### src/rtl/dac_pkg.sv
// dac_pkg: shared widths, unity gain constant and ramp state type for the DAC soft-mute stage
package dac_pkg;
    localparam int SAMPLE_W   = 16;
    localparam int GAIN_W     = 12;
    localparam int GAIN_UNITY = 2048;
    typedef enum logic [1:0] {MUTED, RAMP_UP, UNMUTED, RAMP_DOWN} state_e;
endpackage

### src/rtl/soft_mute_lane_mult.sv
// soft_mute_lane_mult: one lane's 2-stage sample x Q1.11 gain multiply with floor shift back to sample width
module soft_mute_lane_mult #(
    parameter int SAMPLE_W = 16,
    parameter int GAIN_W   = 12
) (
    input  logic                       clock,
    input  logic                       reset,
    input  logic signed [SAMPLE_W-1:0] sample_i,
    input  logic        [GAIN_W-1:0]   gain_i,
    output logic signed [SAMPLE_W-1:0] dout_o
);
    localparam int PW = SAMPLE_W + GAIN_W + 1;
    logic signed [PW-1:0] prod_q;
    // stage 1 holds the full-width product; stage 2 drops the Q1.11 fraction (gain <= unity so no overflow)
    always_ff @(posedge clock or posedge reset) begin
        if (reset) begin
            prod_q <= '0;
            dout_o <= '0;
        end else begin
            prod_q <= PW'(sample_i) * PW'($signed({1'b0, gain_i}));
            dout_o <= SAMPLE_W'(prod_q >>> (GAIN_W - 1));
        end
    end
endmodule

### src/rtl/dac_soft_mute.sv
// dac_soft_mute: click-free mute/unmute gain ramp over a word of signed samples; DAC_SOFT_MUTE_PEAK_DETECT_EN adds peak_hold
module dac_soft_mute
    import dac_pkg::*;
#(
    parameter int LANES    = 8,
    parameter int SAMPLE_W = dac_pkg::SAMPLE_W,
    parameter int GAIN_W   = dac_pkg::GAIN_W
) (
    input  logic                      clock,
    input  logic                      reset,
    input  logic                      enable,
    input  logic [GAIN_W-1:0]         ramp_step,
    input  logic [LANES*SAMPLE_W-1:0] din,
    input  logic                      din_valid,
    output logic [LANES*SAMPLE_W-1:0] dout,
    output logic                      dout_valid,
    output logic                      muted,
    output logic                      ramp_busy
`ifdef DAC_SOFT_MUTE_PEAK_DETECT_EN
    ,
    output logic                      peak_hold
`endif
);
    localparam logic [GAIN_W:0] UNITY = (GAIN_W + 1)'(GAIN_UNITY);
    state_e            state_q, state_d;
    logic [GAIN_W-1:0] gain_q, gain_d;
    logic [GAIN_W:0]   step, up, dn;
    logic [1:0]        valid_q;
    // saturating up/down gain candidates; enable picks direction, so reversals continue from the current gain
    always_comb begin
        step    = (ramp_step == '0) ? {{GAIN_W{1'b0}}, 1'b1} : {1'b0, ramp_step};
        up      = ({1'b0, gain_q} + step >= UNITY) ? UNITY : {1'b0, gain_q} + step;
        dn      = ({1'b0, gain_q} <= step) ? '0 : {1'b0, gain_q} - step;
        gain_d  = gain_q;
        state_d = state_q;
        if (din_valid) begin
            gain_d  = enable ? GAIN_W'(up) : GAIN_W'(dn);
            state_d = enable ? ((up == UNITY) ? UNMUTED : RAMP_UP)
                             : ((dn == '0) ? MUTED : RAMP_DOWN);
        end
    end
    // ramp state, gain and valid delay line
    always_ff @(posedge clock or posedge reset) begin
        if (reset) begin
            state_q <= MUTED;
            gain_q  <= '0;
            valid_q <= '0;
        end else begin
            state_q <= state_d;
            gain_q  <= gain_d;
            valid_q <= {valid_q[0], din_valid};
        end
    end
    assign dout_valid = valid_q[1];
    assign muted      = (state_q == MUTED);
    assign ramp_busy  = (state_q == RAMP_UP) || (state_q == RAMP_DOWN);
    for (genvar k = 0; k < LANES; k++) begin : g_lane
        soft_mute_lane_mult #(.SAMPLE_W(SAMPLE_W), .GAIN_W(GAIN_W)) u_mult (
            .clock   (clock),
            .reset   (reset),
            .sample_i(din[k*SAMPLE_W +: SAMPLE_W]),
            .gain_i  (gain_q),
            .dout_o  (dout[k*SAMPLE_W +: SAMPLE_W])
        );
    end
`ifdef DAC_SOFT_MUTE_PEAK_DETECT_EN
    logic en_q, peak_hit;
    // any lane of the current output word sitting at full scale
    always_comb begin
        peak_hit = 1'b0;
        for (int k = 0; k < LANES; k++) begin
            peak_hit = peak_hit
                | (dout[k*SAMPLE_W +: SAMPLE_W] == {1'b0, {(SAMPLE_W-1){1'b1}}})
                | (dout[k*SAMPLE_W +: SAMPLE_W] == {1'b1, {(SAMPLE_W-1){1'b0}}});
        end
    end
    // sticky flag, re-armed by each unmute request
    always_ff @(posedge clock or posedge reset) begin
        if (reset) begin
            en_q      <= 1'b0;
            peak_hold <= 1'b0;
        end else begin
            en_q      <= enable;
            peak_hold <= (enable & ~en_q) ? 1'b0 : (peak_hold | (dout_valid & peak_hit));
        end
    end
`endif
endmodule
### config.mk
export PLATFORM = ihp-sg13g2
export DESIGN_NAME = dac_soft_mute
export DESIGN_NICKNAME = d
export VERILOG_FILES = /design/src/rtl/dac_pkg.sv /design/src/rtl/soft_mute_lane_mult.sv /design/src/rtl/dac_soft_mute.sv
export SDC_FILE = /design/constraint.sdc
export NUM_CORES = 2
export LEC_CHECK = 0
export BUFFER_PORTS_ARGS = -buffer_cell sg13g2_buf_2
export CORE_MARGIN = 17
export CORE_UTILIZATION = 30
export DETAILED_ROUTE_END_ITERATION = 16
export PLACE_DENSITY_LB_ADDON = 0.1
export SETUP_SLACK_MARGIN = 0.3
export SYNTH_ARGS = -nofsm -noshare
export SYNTH_HDL_FRONTEND = slang
export SYNTH_SLANG_ARGS = --single-unit
### constraint.sdc
create_clock -name clock -period 14.4 [get_ports clock]
set_input_delay 1.44 -clock clock [delete_from_list [all_inputs] [get_ports clock]]
set_output_delay 1.44 -clock clock [all_outputs]
set_load 0.05 [all_outputs]
# Word-level counts from Yosys, hierarchy flattened
# Index checks and enable logic that the tools add are counted.
# W data, S select, Z words.
word_totals:
  ff_bits: 360
  input_bits: 144
  output_inout_bits: 131
classes:
  n_addsub: 2
  n_mul: 8
  order_cmp: 2
  eq_ne: 3
  n_mux: 7
  reduce_logical: 4
op_table:
  columns: ["op", "count"]
  rows:
  - ["$mul A16 B13 Y27", 8]
  - ["$mux W13", 2]
  - ["$mux W12", 2]
  - ["$add A12 B12 Y13", 1]
  - ["$eq A13 B12 Y1 const B", 1]
  - ["$ge A13 B12 Y1 const B", 1]
  - ["$logic_not A13 Y1", 1]
  - ["$sub A12 B12 Y13", 1]
  - ["$le A12 B12 Y1", 1]
  - ["$logic_not A12 Y1", 1]
  - ["$mux W2", 3]
  - ["$eq A2 B1 Y1 const B", 1]
  - ["$eq A2 B2 Y1 const B", 1]
  - ["$logic_not A2 Y1", 1]
  - ["$logic_or A1 B1 Y1", 1]

# Longest topological paths before layout
depth:
  word_depth: 8
  depth_mapped: 43
  depth_no_buf: 29

# By module
# Synthesis repeated with hierarchy kept, for this count alone.
unflattened:
  hier_cells: 13061
  area_unflattened_um2: 144859.5
by_module_without_submodules:
  columns: ["mod", "n_inst", "cells_per_inst", "area_each_um2", "seq_area_each_um2"]
  rows:
  - ["soft_mute_lane_mult", 8, 1596, 17677.2, 1567.6]
  - ["dac_soft_mute", 1, 293, 3441.5, 783.8]

# Worst setup path after synthesis
# OpenSTA, ideal clock, no wires.
synth_path:
  kind: "input port to flip-flop"
  startpoint: "input din[117]"
  endpoint: "register g_lane[7].u_mult.prod_q[25]"
  t_arrival_ns: 5.251
  required_time_ns: 14.278
  setup_slack_ns: 9.027
  cell_stages: 40
  path_buffers: 11
  cell_sequence: "buf_4 -> buf_8 -> nand2_2 -> o21ai_1 -> nand2_1 -> xor2_1 -> xor2_1 -> xor2_1 -> buf_4 -> a21o_1 -> buf_4 -> a21oi_1 -> nor4_2 -> nand3_1 -> a21o_1 -> buf_2 -> a221oi_1 -> nand4_1 -> [... 4 more ...] -> nand2_2 -> buf_4 -> o21ai_1 -> nand3_1 -> buf_4 -> o21ai_1 -> buf_4 -> nand2_2 -> a221oi_1 -> a22oi_1 -> buf_4 -> nand2_2 -> a21oi_2 -> o21ai_1 -> buf_2 -> nand2_1 -> a21o_1 -> xnor2_1"
synth_between:
  elab_chain_len: 1
synth_lines:
  columns: ["element", "line", "text"]
  rows:
  - ["start, declared", "dac_soft_mute.sv:13", "input logic [LANES*SAMPLE_W-1:0] din,"]
  - ["$mul A16 B13 Y27", "soft_mute_lane_mult.sv:20", "prod_q <= PW'(sample_i) * PW'($signed({1'b0, gain_i}));"]
  - ["end signal, assigned", "soft_mute_lane_mult.sv:20", null]
  - ["end, declared", "soft_mute_lane_mult.sv:13", "logic signed [PW-1:0] prod_q;"]
# No other way between the ends.
# A chain may end at the register's enable or synchronous reset.

# Final worst setup path
layout_path:
  startpoint: "input din[117]"
  endpoint: "register g_lane[7].u_mult.prod_q[26]"
# Same word-level chain as after synthesis.

==> metrics <==
fraction of synthesized cell area taken by the top area cell type 20.3%; average via count per standard cell 6.37; crit path time final 6.63 ns; sum of buffers and inverters on the critical path 3; worst slew margin relative to its limit 50.0%; CTS resizes 0; setup violation total in the final timing report 0; first-pass GRT wire length 582,000 µm; final WL 403,000 µm; Avg Cell Area, Syn 11.0 µm²; initial antenna violation count 24; I/O Buffers 274; latest clock arrival within the worst-skew pair 0.36 ns; Initial Utilization 30.3%; Routed wire per std cell 31.9 µm; setup clock skew after layout 0.0324 ns; Vias 80,597; Std-Cell Core Area 0.466 mm²; post-synthesis instance area 0.141 mm²; Net Sw Frac 51.2%; startpoint types primary input; CTS Root Cell sg13g2_buf_16; Power per Cell Area 79.2 mW/mm²; cells taking the most area after synthesis sg13g2_xnor2_1 20%, sg13g2_nand2_1 12%, sg13g2_dfrbpq_1 9.4%; critical path start-end classification in2reg; number of max-fanout violations in the final report 0; height of the chip 720 µm; cell count after synthesis 12,879; post-CTS setup-driven buffer insertion count 0; primary flip-flop cell chosen by synthesis mapping sg13g2_dfrbpq_1; Die Span X 720 µm; critical path peak fanout 8; Unique masters post-synth 41; final hold violation count 0; number of maximum-capacitance constraint violations 0; number of cells after detailed placement 12,598; count of placed standard cells in the final layout, fillers left out 12,660; achievable frequency 0.151 GHz; most common cell after layout, fill and taps aside sg13g2_nand2_1; flop and latch count out of synthesis 272; total number of nets in the final design 12,788; synth-to-layout area growth -3.33%; post-synthesis sequential area ratio 9.44%; delay of the slowest cell on the worst path 0.38 ns; total count of max-transition violations in the final report 0; hold buffer count at cts 0; cell class contributing the biggest share of worst-path delay compound AO/OA/AOI/OAI gates; number of sinks handled by clock tree synthesis 272; clock tree from TritonCTS done; cell type of the slowest stage on the worst timing path sg13g2_a22oi_1; relative contribution of combinational cells to total power 76.0%; Final GP Congestion 0.483; IR drop worst, VDD 5390 µV; RSZ-0062 raised after global routing no; syn_nets 13,023; data arrival at the endpoint of the critical path 6.85 ns; pin slew with the least headroom to its limit 1.25 ns; number of iterations in the first detailed-routing pass 5; run status finished clean; area leader, netlist sg13g2_xnor2_1; Sequential Area 0.0133 mm²; clock network power share 7.5%; number of global-route vias before repair 76,078; pin count of the biggest net entering global routing 9; internal power 5250 µW; clock-pin transition on the worst setup and hold timing paths 0.03 ns; number of buffers on the longest clock path 3; Global Route Usage Sum 9.67%; H-tree Lvls 3; fraction of final layout cells with drive strength greater than 1 3.49%; portion of the clock cycle consumed by the worst path in the final layout 46.0%; worst hold path class reg2reg; yosys warns 1; post-detailed-route count of antenna-violating nets 0; Inserted Clock Buffers 44; Seq pwr share 16.5%; Leakage Power 21.0 µW; dominant cell type by count on the critical path sg13g2_o21ai_1; Tapcell Cnt 0; required arrival time at the worst endpoint 14.63 ns; Worst Setup End Kind register; DRC violations left 0; Core Rows 180; Fill cells 32,817; top library cells by usage in the layout, fill and taps aside 2,282 x sg13g2_nand2_1, 1,976 x sg13g2_xnor2_1, 1,408 x sg13g2_o21ai_1; count of boundary I/O pins 275; Die Outline Area 0.518 mm²; Psw 5540 µW; GR Overflow Total 0; first-iteration detailed-routing DRC count 5,009; setup tns final 0 ns; footprint of the multi-input gates 0.110 mm²; placed wire-length estimate after detailed placement 338,000 µm
[cells in the mapped netlist (all sizes together) (337+ instances only)]
cell    count
a21oi     753
nand2    2331
nor2     1005
inv       346
o21ai    1408
xnor2    1976
xor2      585
or2       367
a22oi     337
nand2b    427
buf      1394
and2      416
[layer usage]
layer	track usage (%)	wire length (µm)	up-vias	part of all wire, %
Metal1	-	-	41237	-
Metal2	23.3	205000	36919	51
Metal3	15.8	179000	2411	44
Metal4	0.152	19300	30	4.8
Metal5	0.0304	182	-	0.045
[stage by stage]
stage	utilization [%]	total power [µW]	hold WS [ns]	setup WS, ns	instance area (µm²)
finish	29.3	10800	0.189	7.77	136000
global route	29.3	11900	0.173	7.35	136000
CTS	29.3	11000	0.170	7.83	136000
detailed placement	28.8	10100	0.184	7.43	134000
global placement	28.8	10000	0.185	7.61	134000
floorplan	-	8460	0.184	8.16	141000
[worst reg2reg max path: cells and delay by family, from the launching register on]
family	cells	stage delay, ns
compound gates	12	2.19
xor+xnor	8	1.40
buf+inv	5	1.60
flops	1	0.31
simple gates	6	0.78
[final timing paths]
check | start | end | slack [ns] | depth (start not counted)
setup / recovery | din[117] | g_lane[7].u_mult.prod_q[26] | 7.77 | 32
min in group asynchronous | reset | g_lane[6].u_mult.dout_o[13] | 1.58 | 2
hold / removal | g_lane[0].u_mult.prod_q[23] | g_lane[0].u_mult.dout_o[12] | 0.19 | 0
max in group asynchronous | reset | g_lane[7].u_mult.dout_o[3] | 11.22 | 8
hold reg to reg | g_lane[0].u_mult.prod_q[23] | g_lane[0].u_mult.dout_o[12] | 0.19 | 0
setup reg to reg | gain_q[11] | g_lane[1].u_mult.prod_q[24] | 7.94 | 31
[power groups by stage]
stage                     registers, µW  logic (µW)  clock network (µW)
after floorplan                    2050        6410                   0
after global placement             1810        8210                   0
after detailed placement           1810        8300                   0
after CTS                          1810        8360                 804
after global routing               1820        9190                 844
final                              1790        8210                 806
[sequential cells by signal, indices dropped and copies added (netlist names)]
register and cells:
g_lane.u_mult.dout_o 128, state_q 2, g_lane.u_mult.prod_q 128, gain_q 12, valid_q 2
[layout make-up]
class / instances / share of cell area, %
multi-input cells: 10867 / 80.9
diodes: 8 / 0.0319
clock buffers: 50 / 1.65
repair buffers: 1113 / 6.29
inverters: 346 / 1.38
flip-flops and latches: 272 / 9.76
clock inverters: 4 / 0.0173
[kinds of logic after synthesis]
kind of cell,after synthesis,synth area share [%]
AO/OA/AOI/OAI,2823,19.7
XOR/XNOR,2561,26.3
buffers and inverters,1740,12.4
flip-flops,272,9.44
multiplexers,48,0.617
AND/OR/NAND/NOR,5435,31.5
No activity file was read; power rests on OpenSTA's default activity.
